## src/rtl/cpu_boot_pkg.sv

```systemverilog
// Shared types and constants for the CPU boot loader.
// Holds the loader state encoding and the default run length.
package cpu_boot_pkg;

    localparam int unsigned INSTR_W            = 32;
    localparam int unsigned CYC_W              = 16;
    localparam int unsigned DEFAULT_RUN_CYCLES = 25;

    typedef enum logic [1:0] {
        StLoad,
        StFlush,
        StRun,
        StDone
    } boot_state_e;

endpackage

```

## src/rtl/cpu_boot_loader_sat_counter.sv

```systemverilog
// Up-counter with enable and synchronous clear.
// Holds at all-ones instead of wrapping.
module sat_counter #(
    parameter int unsigned WIDTH = 8
) (
    input  logic             i_clk,
    input  logic             i_clr,
    input  logic             i_en,
    output logic [WIDTH-1:0] o_cnt
);

    logic [WIDTH-1:0] r_cnt;

    always_ff @(posedge i_clk) begin
        if (i_clr) begin
            r_cnt <= '0;
        end else if (i_en && (r_cnt != '1)) begin
            r_cnt <= r_cnt + WIDTH'(1);
        end
    end

    assign o_cnt = r_cnt;

endmodule

```

## src/rtl/cpu_boot_loader.sv

```systemverilog
// Streams a program into instruction memory with the CPU held in reset,
// then releases the CPU for a fixed number of cycles and flags completion.
module cpu_boot_loader
    import cpu_boot_pkg::*;
#(
    parameter int unsigned ADDR_W     = 5,
    parameter int unsigned RUN_CYCLES = DEFAULT_RUN_CYCLES
) (
    input  logic               clk_i,
    input  logic               rst_i,
    input  logic [INSTR_W-1:0] wdata_i,
    input  logic               wvalid_i,
    input  logic               wlast_i,
    output logic               wready_o,
    output logic               im_we_o,
    output logic [ADDR_W-1:0]  im_addr_o,
    output logic [INSTR_W-1:0] im_wdata_o,
    output logic               cpu_rst_n_o,
    output logic               busy_o,
    output logic               done_o,
    output logic               ovf_o,
    output logic [ADDR_W:0]    word_cnt_o,
    output logic [CYC_W-1:0]   cyc_cnt_o
);

    localparam logic [CYC_W-1:0] CYC_LAST = CYC_W'(RUN_CYCLES - 1);

    boot_state_e        r_state;
    boot_state_e        w_state_next;
    logic               r_we;
    logic [ADDR_W-1:0]  r_addr;
    logic [INSTR_W-1:0] r_wdata;
    logic               r_cpu_rst_n;
    logic               r_ovf;
    logic               w_hs;
    logic               w_full;
    logic               w_cyc_en;
    logic               w_cyc_last;
    logic [ADDR_W:0]    w_word_cnt;
    logic [CYC_W-1:0]   w_cyc_cnt;

    // Masked by rst_i so the reset cycle never advertises readiness.
    assign wready_o   = (r_state == StLoad) && !rst_i;
    assign w_hs       = wvalid_i && wready_o;
    assign w_full     = (w_word_cnt[ADDR_W-1:0] == {ADDR_W{1'b1}});
    // Cycles are counted only once the CPU has actually left reset.
    assign w_cyc_en   = (r_state == StRun) && r_cpu_rst_n;
    assign w_cyc_last = w_cyc_en && (w_cyc_cnt == CYC_LAST);

    always_comb begin
        w_state_next = r_state;
        unique case (r_state)
            StLoad:  if (w_hs && (wlast_i || w_full)) w_state_next = StFlush;
            StFlush: w_state_next = StRun;
            StRun:   if (w_cyc_last) w_state_next = StDone;
            StDone:  w_state_next = StDone;
        endcase
    end

    always_ff @(posedge clk_i) begin
        if (rst_i) begin
            r_state <= StLoad;
        end else begin
            r_state <= w_state_next;
        end
    end

    always_ff @(posedge clk_i) begin
        if (rst_i) begin
            r_we        <= 1'b0;
            r_addr      <= '0;
            r_wdata     <= '0;
            r_ovf       <= 1'b0;
            r_cpu_rst_n <= 1'b0;
        end else begin
            r_we        <= w_hs;
            r_cpu_rst_n <= (r_state == StRun) || (r_state == StDone);
            if (w_hs) begin
                r_addr  <= w_word_cnt[ADDR_W-1:0];
                r_wdata <= wdata_i;
                if (w_full && !wlast_i) begin
                    r_ovf <= 1'b1;
                end
            end
        end
    end

    sat_counter #(
        .WIDTH (ADDR_W + 1)
    ) u_word_cnt (
        .i_clk (clk_i),
        .i_clr (rst_i),
        .i_en  (w_hs),
        .o_cnt (w_word_cnt)
    );

    sat_counter #(
        .WIDTH (CYC_W)
    ) u_cyc_cnt (
        .i_clk (clk_i),
        .i_clr (rst_i),
        .i_en  (w_cyc_en),
        .o_cnt (w_cyc_cnt)
    );

    assign im_we_o     = r_we;
    assign im_addr_o   = r_addr;
    assign im_wdata_o  = r_wdata;
    assign cpu_rst_n_o = r_cpu_rst_n;
    assign busy_o      = (r_state == StRun) && r_cpu_rst_n;
    assign done_o      = (r_state == StDone);
    assign ovf_o       = r_ovf;
    assign word_cnt_o  = w_word_cnt;
    assign cyc_cnt_o   = w_cyc_cnt;

endmodule
```

## config.mk

```make
export PLATFORM = ihp-sg13g2
export DESIGN_NAME = cpu_boot_loader
export DESIGN_NICKNAME = d
export VERILOG_FILES = /design/src/rtl/cpu_boot_pkg.sv /design/src/rtl/cpu_boot_loader_sat_counter.sv /design/src/rtl/cpu_boot_loader.sv
export SDC_FILE = /design/constraint.sdc
export NUM_CORES = 1
export LEC_CHECK = 0
export BUFFER_PORTS_ARGS = -buffer_cell sg13g2_buf_2
export CORE_MARGIN = 35
export CORE_UTILIZATION = 50
export DETAILED_ROUTE_END_ITERATION = 8
export GPL_ROUTABILITY_DRIVEN = 0
export GPL_TIMING_DRIVEN = 0
export PLACE_DENSITY = 0.81
export SYNTH_ARGS = -nofsm -noshare
export SYNTH_HDL_FRONTEND = slang
export SYNTH_HIERARCHICAL = 1
export SYNTH_SLANG_ARGS = --single-unit
```

## constraint.sdc

```tcl
create_clock -name clk_i -period 3.3 [get_ports clk_i]
set_input_delay 0.33 -clock clk_i [delete_from_list [all_inputs] [get_ports clk_i]]
set_output_delay 0.33 -clock clk_i [all_outputs]
set_load 0.02 [all_outputs]
```

== Word level (Yosys, flattened, before mapping) ==
Index checks and enable logic that the tools add are counted.

* Logic and storage cells: 37
* Flip-flop bits (word level): 64
* Output and inout bits: 65
* Input bits: 36

* Multiplexer cells: 3
* Reductions and logical operators: 15
* Equal/unequal tests: 9
* $add $sub $neg: 2

{| class="wikitable"
|+ Operator list
! operator !! number
|-
| $add A16 B1 Y16 const B || 1
|-
| $eq A16 B5 Y1 const B || 1
|-
| $ne A16 B16 Y1 const B || 1
|-
| $logic_and A1 B1 Y1 || 8
|-
| $pmux W2 S4 || 1
|-
| $add A6 B1 Y6 const B || 1
|-
| $ne A6 B6 Y1 const B || 1
|-
| $eq A5 B5 Y1 const B || 1
|-
| $eq A2 B2 Y1 const B || 2
|-
| $mux W2 || 2
|-
| $reduce_and A2 Y1 || 2
|-
| $eq A2 B1 Y1 const B || 1
|-
| $logic_not A1 Y1 || 2
|-
| $logic_not A2 Y1 || 1
|-
| $logic_or A1 B1 Y1 || 2
|-
| $ne A2 B1 Y1 const B || 1
|-
| $ne A2 B2 Y1 const B || 1
|}

== Longest topological paths before layout ==
Gate-level depths: netlist of run 1.

* Word-level depth: 6
* Depth in mapped cells: 8
* Mapped depth without buffers: 6

== By module ==
Netlist of run 1, hierarchy kept.

{| class="wikitable"
|+ By module, submodules not included
! module !! seq. area each (sq um) !! cells each !! times used !! area an instance (sq um)
|-
| cpu_boot_loader || 2057.5 || 192 || 1 || 3501.8
|-
| sat_counter at u_cyc_cnt || 783.8 || 96 || 1 || 1571.3
|-
| sat_counter at u_word_cnt || 293.9 || 33 || 1 || 542.5
|}

== Worst setup path after synthesis of run 1 ==
Ideal clock, no wire load.

* Path type: in2reg
* From: input rst_i
* To: register u_word_cnt.r_cnt[3], in the netlist u_word_cnt/o_cnt[3]
* Path buffers: 3
* Library setup time: 0.121 ns
* Cell stages on the path: 8
* Data arrival time: 1.227 ns
* Data required time: 3.179 ns
* Path slack: 1.952 ns
* Path through: nor3_2 > and2_1 > buf_8 > buf_16 > buf_8 > and3_2 > and4_1 > nor3_1

* Cells in the longest elaborated chain, start to end: 4

{| class="wikitable"
|+ Ends and longest elaborated chain
! item !! line !! source
|-
| from (decl) || cpu_boot_loader.sv:10 || <nowiki>input logic rst_i,</nowiki>
|-
| $logic_not A1 Y1 || cpu_boot_loader.sv:43 || <nowiki>assign wready_o = (r_state == StLoad) && !rst_i;</nowiki>
|-
| $logic_and A1 B1 Y1 || cpu_boot_loader.sv:43 ||
|-
| $logic_and A1 B1 Y1 || cpu_boot_loader.sv:44 || <nowiki>assign w_hs = wvalid_i && wready_o;</nowiki>
|-
| via w_hs || cpu_boot_loader.sv:35 || <nowiki>logic w_hs;</nowiki>
|-
| $logic_and A1 B1 Y1 || cpu_boot_loader_sat_counter.sv:17 || <nowiki>end else if (i_en && (r_cnt != '1)) begin</nowiki>
|-
| to (signal assigned) || cpu_boot_loader_sat_counter.sv:18 || <nowiki>r_cnt <= r_cnt + WIDTH'(1);</nowiki>
|-
| to (decl) || cpu_boot_loader_sat_counter.sv:12 || <nowiki>logic [WIDTH-1:0] r_cnt;</nowiki>
|}

The timed path passes the listed nets, and every way through them passes these cells.
A chain may end at the register's enable or synchronous reset.

== Worst setup path in the final report of run 1 ==
* From: register r_state[1]
* To: register u_word_cnt.r_cnt[5], in the netlist u_word_cnt/o_cnt[5]

* Cells in the longest elaborated chain, start to end: 4

{| class="wikitable"
|+ Ends and longest elaborated chain
! item !! line !! source
|-
| from (decl) || cpu_boot_loader.sv:28 || <nowiki>boot_state_e r_state;</nowiki>
|-
| from (signal assigned) || cpu_boot_loader.sv:62 || <nowiki>r_state <= StLoad;</nowiki>
|-
| from (signal assigned) || cpu_boot_loader.sv:64 || <nowiki>r_state <= w_state_next;</nowiki>
|-
| $logic_not A2 Y1 || cpu_boot_loader.sv:43 ||
|-
| $logic_and A1 B1 Y1 || cpu_boot_loader.sv:43 ||
|-
| $logic_and A1 B1 Y1 || cpu_boot_loader.sv:44 ||
|-
| via w_hs || cpu_boot_loader.sv:35 ||
|-
| $logic_and A1 B1 Y1 || cpu_boot_loader_sat_counter.sv:17 ||
|}

The timed path passes the listed nets, and every way through them passes these cells.

==> results of run 1 <==
cell usage after synthesis (2+ instances only):
library cell	count
dfrbpq_1	64
nand2b_1	39
nand2_1	44
nand3b_1	2
and3_1	3
nor2b_1	7
and2_1	9
inv_1	10
nand3_1	10
o21ai_1	49
nor2_1	12
nor4_1	4
nor3_2	3
buf_8	8
tiehi	3
a21oi_1	17
mux2_1	3
buf_1	5
and4_1	5
nand4_1	7
nor3_1	9
cell usage in the layout (no fill, tap or decap), types with 2 or more instances in the layout:
cell type,synthesis,layout
dfrbpq_1,64,64
a21oi_1,17,17
and2_1,9,9
nand4_1,7,7
nand3_1,10,10
nor4_1,4,4
nor2b_1,7,7
buf_2,0,100
nand3b_1,2,2
buf_8,8,24
nor2_1,12,12
nand2b_1,39,39
inv_1,10,10
and4_1,5,5
o21ai_1,49,49
buf_1,5,24
nor3_2,3,3
tiehi,3,64
nand2_1,44,44
nor3_1,9,9
mux2_1,3,3
and3_1,3,3
stage by stage:
step	cell area (um2)	hold WS (ps)
after floorplan	6060	303
after global placement	6970	284
after detailed placement	7100	291
after CTS	7500	144
after global routing	7500	127
final	7500	156
metal layers:
metal | up-vias | global-route usage | wire length, um
Metal1 | 1486 | - | -
Metal2 | 1204 | 0.147 | 7040
Metal3 | 60 | 0.0920 | 5770
Metal4 | 4 | 0 | 457
Metal5 | - | 0 | 12
state kept, by name, summed over array words and instances (netlist names):
signal and count:
im_we_o 1, u_cyc_cnt/o_cnt 16, cpu_rst_n_o 1, ovf_o 1, u_word_cnt/o_cnt 6, im_addr_o 5
im_wdata_o 32, r_state 2
cell families (layout without fill, tap and decap cells):
logic type,Yosys count,count (layout),synth area share
and+or+nand+nor,159,159,0.259
AOI/OAI and AO/OA,68,68,0.111
DFF,64,64,0.558
buffers and inverters,24,160,0.0578
other,3,64,0.00388
muxes,3,3,0.00969
report_power, final:
| part | total [mW] | switching, mW | internal [mW] |
|---|---|---|---|
| combinational | 0.165 | 0.0911 | 0.0738 |
| sequential | 1.12 | 0.0149 | 1.10 |
| clock | 0.571 | 0.206 | 0.364 |
| total | 1.85 | 0.312 | 1.54 |
area by class of cell:
cell class / count / area (um2)
Buffer: 14 / 270
Clock buffer: 17 / 392
Fill cell: 529 / 3280
Inverter: 10 / 54.4
Multi-Input combinational cell: 230 / 2130
Sequential cell: 64 / 3140
Tie cell: 64 / 464
Timing Repair Buffer: 119 / 1050
worst max-delay path by stage:
| stage | cells after the start | slack [ps] | to |
|---|---|---|---|
| final | 10 | 1580 | u_word_cnt/o_cnt[5] |
| after global routing | 10 | 1460 | u_word_cnt/o_cnt[5] |
| after CTS | 10 | 1600 | u_word_cnt/o_cnt[5] |
| after detailed placement | 12 | 1280 | u_word_cnt/o_cnt[5] |
| after global placement | 9 | 1820 | u_word_cnt/o_cnt[3] |
| after floorplan | 8 | 1950 | u_word_cnt/o_cnt[3] |
==> impl_metrics.yaml, run 1 <==
critical_path:
  cp_slowest_cell: "dfrbpq_1"
  r2r_start: "r_state[1]"
  critical_path_arrival_ps: 1910
  cp_top_family: "buffers and inverters"
  r2r_slack_ps: 1580
  crit_path_end_kind: "flip-flop"
  path_cells: "nor3_2, and2_1, buf_8, buf_16, buf_1, buf_8, buf_1, nand3_1, o21ai_1, nor2b_1"
  worstPathMaxFanout: 8
  worstSetupStartpoint: "r_state[1]"
  rr_worst_depth: 10
  crit_type: "flip-flop to flip-flop"
  startpoint_type: "flip-flop"
  crit_buf_inv: 5
  max_stage_delay_ps: 220
  r2r_end: "u_word_cnt/o_cnt[5]"
  required_ps: 3490
yosys:
  syn-cell-area_mm2: 0.00562
  synth_cell_type_count: 29
  synth_top_area_frac: 0.558
  yosysSeqAreaShare: 0.558
  yosysTopAreaCell: "dfrbpq_1"
  yosys-top-cells-area: "dfrbpq_1, o21ai_1, nand2b_1"
  synth_area_per_cell_um2: 17.5
  synthFlopType: "dfrbpq_1"
  yosysWarnings: 5
  netlist_instances: 321
  ys_ff_latch: 64
sta:
  final.setup.worst_slack_ps: 1580
  drv_fanout: 1
  layout_min_cycle_time_ps: 1720
  slew_headroom: 0.893
  fmax_ghz: 0.582
  final_hold_viol_count: 0
  report.final.slew_viol_count: 0
  post-route-period-util: 0.521
  fin_tns_setup_ps: 0
  rsz0062_at_grt: "false"
  tightest_slew_ps: 267
  setup_viol_count_final: 0
  clock-skew-final_ps: 3.63
die:
  pin_count: 101
  die_h_um: 176
  die_x_um: 176
  initial_utilization: 0.521
  dieArea_mm2: 0.0310
  rows: 27
  nWellTaps: 0
  core_area_mm2: 0.0108
cells_and_area:
  nets: 556
  final_cells: 518
  layout-drive-gt1-share: 0.257
  final_util: 0.695
  diodes: 0
  synthToLayoutAreaGrowth_pct: 33.5
cts:
  htree_num_levels: 4
  clk_latency_ps: 330
  cts_resized: 0
  cts_setup_buffers: 0
  cts_max_path_buffers: 2
  cts_sinks: 64
  cts-buffers-inserted: 17
  path_clk_slew_ps: 30
  root_buffer: "buf_4"
  cts_hold_buf: 0
  cts_tree: "done"
job:
  drv_cap: 0
hold_path:
  worstHoldStart: "wvalid_i"
  hp-class: "input pin to flip-flop"
  hold_end: "im_we_o"
  min_path_cells: 2
power:
  leakage_nw: 252
  power_mw: 1.85
  peakVddDrop_v: 0.00350
  cellPowerDensity_mw_per_mm2: 247
placement:
  hpwl_um: 10900
  place_worst_setup_slack_ps: 1280
  place_inst: 501
  io_buffers: 100
detailed_routing:
  wl_um: 13300
  vias_per_cell: 5.32
  first_pass_iters: 4
  drtIter0Drc: 148
  vias: 2754
  drc: 0
  wl_per_cell_um: 25.6
  ant_nets: 0
grt:
  overflow: 0
  grt_max_degree: 17
  grt_pass1_vias: 2765
  antenna_found_initial: 0
  grt_pass1_wl_um: 19800
  grt_usage: 0.0583
run_status:
  violations: "fanout limit"
  status: "complete, but fails checks"
No activity file was read; power rests on OpenSTA's default activity.
==> run 2, diff against run 1 <==
==> constraint.sdc (replaced) <==
create_clock -name clk_i -period 1.6 [get_ports clk_i]
set_input_delay 0.16 -clock clk_i [delete_from_list [all_inputs] [get_ports clk_i]]
set_output_delay 0.16 -clock clk_i [all_outputs]
set_load 0.02 [all_outputs]
==> run 2 against run 1 <==
Compared with the run above: the run still ends with fanout limit unresolved; worst setup slack lost 1400 ps; die area unchanged; core utilization rose by 5.0 points; design area up 7.2%; largest cell class unchanged.
==> impl_metrics.yaml, run 2 (synthesis results as in run 1) <==
detailed_routing:
  wl_um: 14500
  vias: 2962
  ant_nets: 0
  metal2_length_um: 7750
  drtIter0Drc: 173
  vias_per_cell: 5.38
  wl_metal3_um: 6040
  wl_per_cell_um: 26.2
  wl_metal4_um: 653
  first_pass_iters: 4
  drc: 0
sta:
  layout_min_cycle_time_ps: 1400
  final_hold_viol_count: 0
  tightest_slew_ps: 268
  fin_tns_setup_ps: 0
  final.setup.worst_slack_ps: 195
  report.final.slew_viol_count: 0
  drv_fanout: 1
  clock-skew-final_ps: 3.26
  rsz0062_at_grt: "false"
  fmax_ghz: 0.712
  fin_hold_ws_ps: 21.8
  setup_viol_count_final: 0
  post-route-period-util: 0.878
  slew_headroom: 0.893
run_status:
  violations: "fanout limit"
  status: "complete, but fails checks"
cts:
  cts_tree: "done"
  cts-buffers-inserted: 17
  clk_latency_ps: 330
  path_clk_slew_ps: 30
  htree_num_levels: 4
  root_buffer: "buf_4"
  cts_max_path_buffers: 2
  cts_sinks: 64
critical_path:
  cp_slowest_cell: "dfrbpq_1"
  required_ps: 1790
  r2r_slack_ps: 200
  worstPathMaxFanout: 8
  crit_type: "flip-flop to flip-flop"
  startpoint_type: "flip-flop"
  path_common_cell: "buf_8"
  max_stage_delay_ps: 220
  critical_path_arrival_ps: 1600
  crit_path_end_kind: "flip-flop"
  path_cells: "nor3_2, and2_1, buf_8, buf_16, buf_4, buf_8, nand3_1, o21ai_1, nor2b_1"
grt:
  grt_pass1_vias: 2983
  grt_max_degree: 17
  overflow: 0
  grt_pass1_wl_um: 21600
  antenna_found_initial: 0
  grt_usage: 0.0629
cells_and_area:
  final_cell_mix: "buf_2, dfrbpq_1, tiehi"
  final_util: 0.745
  final_area_mm2: 0.00803
  largest_reg_flops: 32
  final_cells: 551
  synthToLayoutAreaGrowth_pct: 43.0
  layout-drive-gt1-share: 0.243
  diodes: 0
  mostFrequentLayoutCell: "buf_2"
  nets: 589
power:
  cellPowerDensity_mw_per_mm2: 483
  leakage_nw: 237
  power_mw: 3.88
  peakVddDrop_v: 0.00566
placement:
  place_inst: 501
  hpwl_um: 10900
  dpl-instance-area_mm2: 0.00710
  io_buffers: 100
  place_worst_setup_slack_ps: -253
die:
  nWellTaps: 0
  core_area_mm2: 0.0108
  pin_count: 101
  die_h_um: 176
  dieArea_mm2: 0.0310
  rows: 27
  die_x_um: 176
  initial_utilization: 0.521
hold_path:
  hp-class: "input pin to flip-flop"
job:
  drv_cap: 0
[run 2: path summary, 6_finish.rpt]
check | from | end | cells after the start
min | wdata_i[6] | im_wdata_o[6] | 3
max | r_state[1] | u_word_cnt/o_cnt[5] | 9
max reg2reg | r_state[1] | u_word_cnt/o_cnt[5] | 9
min reg2reg | im_wdata_o[23] | im_wdata_o[23] | 2
[run 2: area by class of cell]
type	instances	area [um2]
Clock buffer	17	392
Fill cell	466	2750
Timing Repair Buffer	152	1580
Inverter	10	54.4
Sequential cell	64	3140
Multi-Input combinational cell	230	2130
Tie cell	64	464
Buffer	14	270
[run 2: report_power, final]
part	switching [mW]	internal (mW)
combinational	0.201	0.195
sequential	0.0316	2.27
clock	0.429	0.751
total	0.661	3.22
[run 2: routing by layer]
layer   global-route usage  vias to the layer above  share of wire
Metal5                   0                        -              0
Metal1                   -                     1545              -
Metal3              0.0932                       77           0.42
Metal4             0.00268                        0          0.045
Metal2               0.163                     1340           0.54
[run 2: critical path, delay by kind of cell, from the launching register on]
| family | cells | cell delay, ps |
|---|---|---|
| compound gates | 1 | 130 |
| buf+inv | 4 | 390 |
| flops | 1 | 220 |
| simple gates | 4 | 530 |
[run 2: repair_timing]
action                     CTS  global route
hold endpoints to repair    32             0
resized for setup            1             1
hold buffers                32             0
setup endpoints to repair    4             4
setup buffers                0             2
gates cloned                 0             0
pin swaps                    0             1
==> run 3, diff against run 2 <==
--- a/config.mk
+++ b/config.mk
@@ -6,8 +6,9 @@
 export NUM_CORES = 1
 export LEC_CHECK = 0
 export BUFFER_PORTS_ARGS = -buffer_cell sg13g2_buf_2
-export CORE_MARGIN = 35
+export CORE_MARGIN = 20
 export CORE_UTILIZATION = 50
+export CTS_CLUSTER_SIZE = 6
 export DETAILED_ROUTE_END_ITERATION = 8
 export GPL_ROUTABILITY_DRIVEN = 0
 export GPL_TIMING_DRIVEN = 0
==> run 3 against run 2 <==
Compared with the run above: the flow still finishes with violations (fanout limit); hold slack got worse by 13 ps; register-to-register slack about the same; via count increased by 0.20%; combinational power decreased by 2%; clock skew increased by 0.66 ps; power decreased by 0.29%; largest power group unchanged.
==> impl_metrics.yaml, run 3 (synthesis results as in run 1) <==
placement:
  hpwl_um: 9720
  dpl-instance-area_mm2: 0.00710
  io_buffers: 100
  place_inst: 501
cells_and_area:
  nets: 586
  synthToLayoutAreaGrowth_pct: 42.2
  diodes: 0
  mostFrequentLayoutCell: "buf_2"
  nFillCells: 464
  layout-drive-gt1-share: 0.245
  final_area_mm2: 0.00798
  final_cell_mix: "buf_2, dfrbpq_1, tiehi"
  largest_reg_flops: 32
  final_cells: 548
hold_path:
  worstHoldStart: "wdata_i[19]"
  hp-class: "input pin to flip-flop"
cts:
  cts_sinks: 64
  cts_max_path_buffers: 2
  cts_tree: "done"
  root_buffer: "buf_4"
  clk_latency_ps: 330
  path_clk_slew_ps: 30
  cts-buffers-inserted: 17
  htree_num_levels: 4
sta:
  slew_headroom: 0.894
  clock-skew-final_ps: 3.92
  drv_fanout: 1
  rsz0062_at_grt: "false"
  layout_min_cycle_time_ps: 1390
  fmax_ghz: 0.719
  post-route-period-util: 0.870
  report.final.slew_viol_count: 0
  tightest_slew_ps: 265
  final_hold_viol_count: 0
  fin_tns_setup_ps: 0
  setup_viol_count_final: 0
critical_path:
  worstSetupStartpoint: "r_state[1]"
  path_cells: "nor3_2, and2_1, buf_8, buf_16, buf_4, buf_8, nand3_1, buf_1, nor3_1, nor3_1"
  critical_path_arrival_ps: 1600
  cp_slowest_cell: "dfrbpq_1"
  max_stage_delay_ps: 220
  crit_path_end_kind: "flip-flop"
  startpoint_type: "flip-flop"
  r2r_start: "r_state[1]"
  required_ps: 1810
  worstPathMaxFanout: 8
  crit_type: "flip-flop to flip-flop"
power:
  leakage_nw: 237
  peakVddDrop_v: 0.00710
  cellPowerDensity_mw_per_mm2: 485
die:
  die_x_um: 146
  die_h_um: 146
  rows: 27
  core_area_mm2: 0.0108
  pin_count: 101
  nWellTaps: 0
  initial_utilization: 0.521
  dieArea_mm2: 0.0213
grt:
  grt_pass1_vias: 2952
  grt_pass1_wl_um: 19500
  overflow: 0
  antenna_found_initial: 0
  grt_max_degree: 17
  grt_usage: 0.0820
job:
  drv_cap: 0
detailed_routing:
  wl_per_cell_um: 23.7
  first_pass_iters: 4
  vias_per_cell: 5.42
  vias: 2968
  wl_um: 13000
  drc: 0
  ant_nets: 0
  drtIter0Drc: 205
run_status:
  status: "complete, but fails checks"
  violations: "fanout limit"
==> run 3: changes by cell type in the layout (fill, tap and decap cells not counted) <==
| cell | previous run | this run |
|---|---|---|
| dlygate4sd3_1 | 32 | 29 |
==> run 3: worst paths after layout <==
path	endpoint	slack (ps)	cells past startpoint
worst max register to register	u_word_cnt/o_cnt[4]	210	10
worst min-delay path	im_wdata_o[19]	9	3
worst max-delay path	u_word_cnt/o_cnt[4]	210	10
worst min register to register	im_wdata_o[20]	300	2
==> run 3: cell type report <==
cell class                      count  area, um2  area share
Inverter                           10       54.4     0.00682
Buffer                             14        270      0.0339
Tie cell                           64        464      0.0582
Timing Repair Buffer              149       1530       0.192
Clock buffer                       17        392      0.0491
Sequential cell                    64       3140       0.393
Multi-Input combinational cell    230       2130       0.267
==> run 3: worst max-delay path: cells and delay by family, from the launching register on <==
| kind | cells | cell delay (ps) |
|---|---|---|
| buffers and inverters | 5 | 490 |
| DFF | 1 | 220 |
| and+or+nand+nor | 5 | 580 |
==> run 3: what timing repair did <==
action / 4_1_cts / 5_1_grt
gates resized for setup: 1 / 1
setup endpoints to repair: 4 / 5
hold buffers: 27 / 2
pin swaps: 1 / 1
setup buffers: 0 / 2
hold endpoints to repair: 27 / 2
==> run 3: metrics by stage <==
step / setup WS [ps] / total power [mW] / hold slack [ps] / utilization
final: 208 / 3.87 / 8.90 / 0.741
after global routing: 124 / 3.98 / 0.527 / 0.741
after CTS: 8.43 / 3.88 / 2.18 / 0.737
after detailed placement: -219 / 2.66 / 290 / 0.659
after global placement: 296 / 2.64 / 282 / 0.646
after floorplan: 357 / 2.52 / 213 / -
==> run 3: per-layer routing <==
layer / routed length (um) / share of wire / GRT usage
Metal5: 0 / 0 / 0
Metal3: 5250 / 0.40 / 0.119
Metal4: 782 / 0.060 / 0.00498
Metal2: 6940 / 0.53 / 0.216
==> run 3: power breakdown <==
group | internal (mW) | total [mW] | switching [mW]
Combinational | 0.191 | 0.387 | 0.196
Sequential | 2.27 | 2.31 | 0.0322
Clock | 0.751 | 1.18 | 0.426
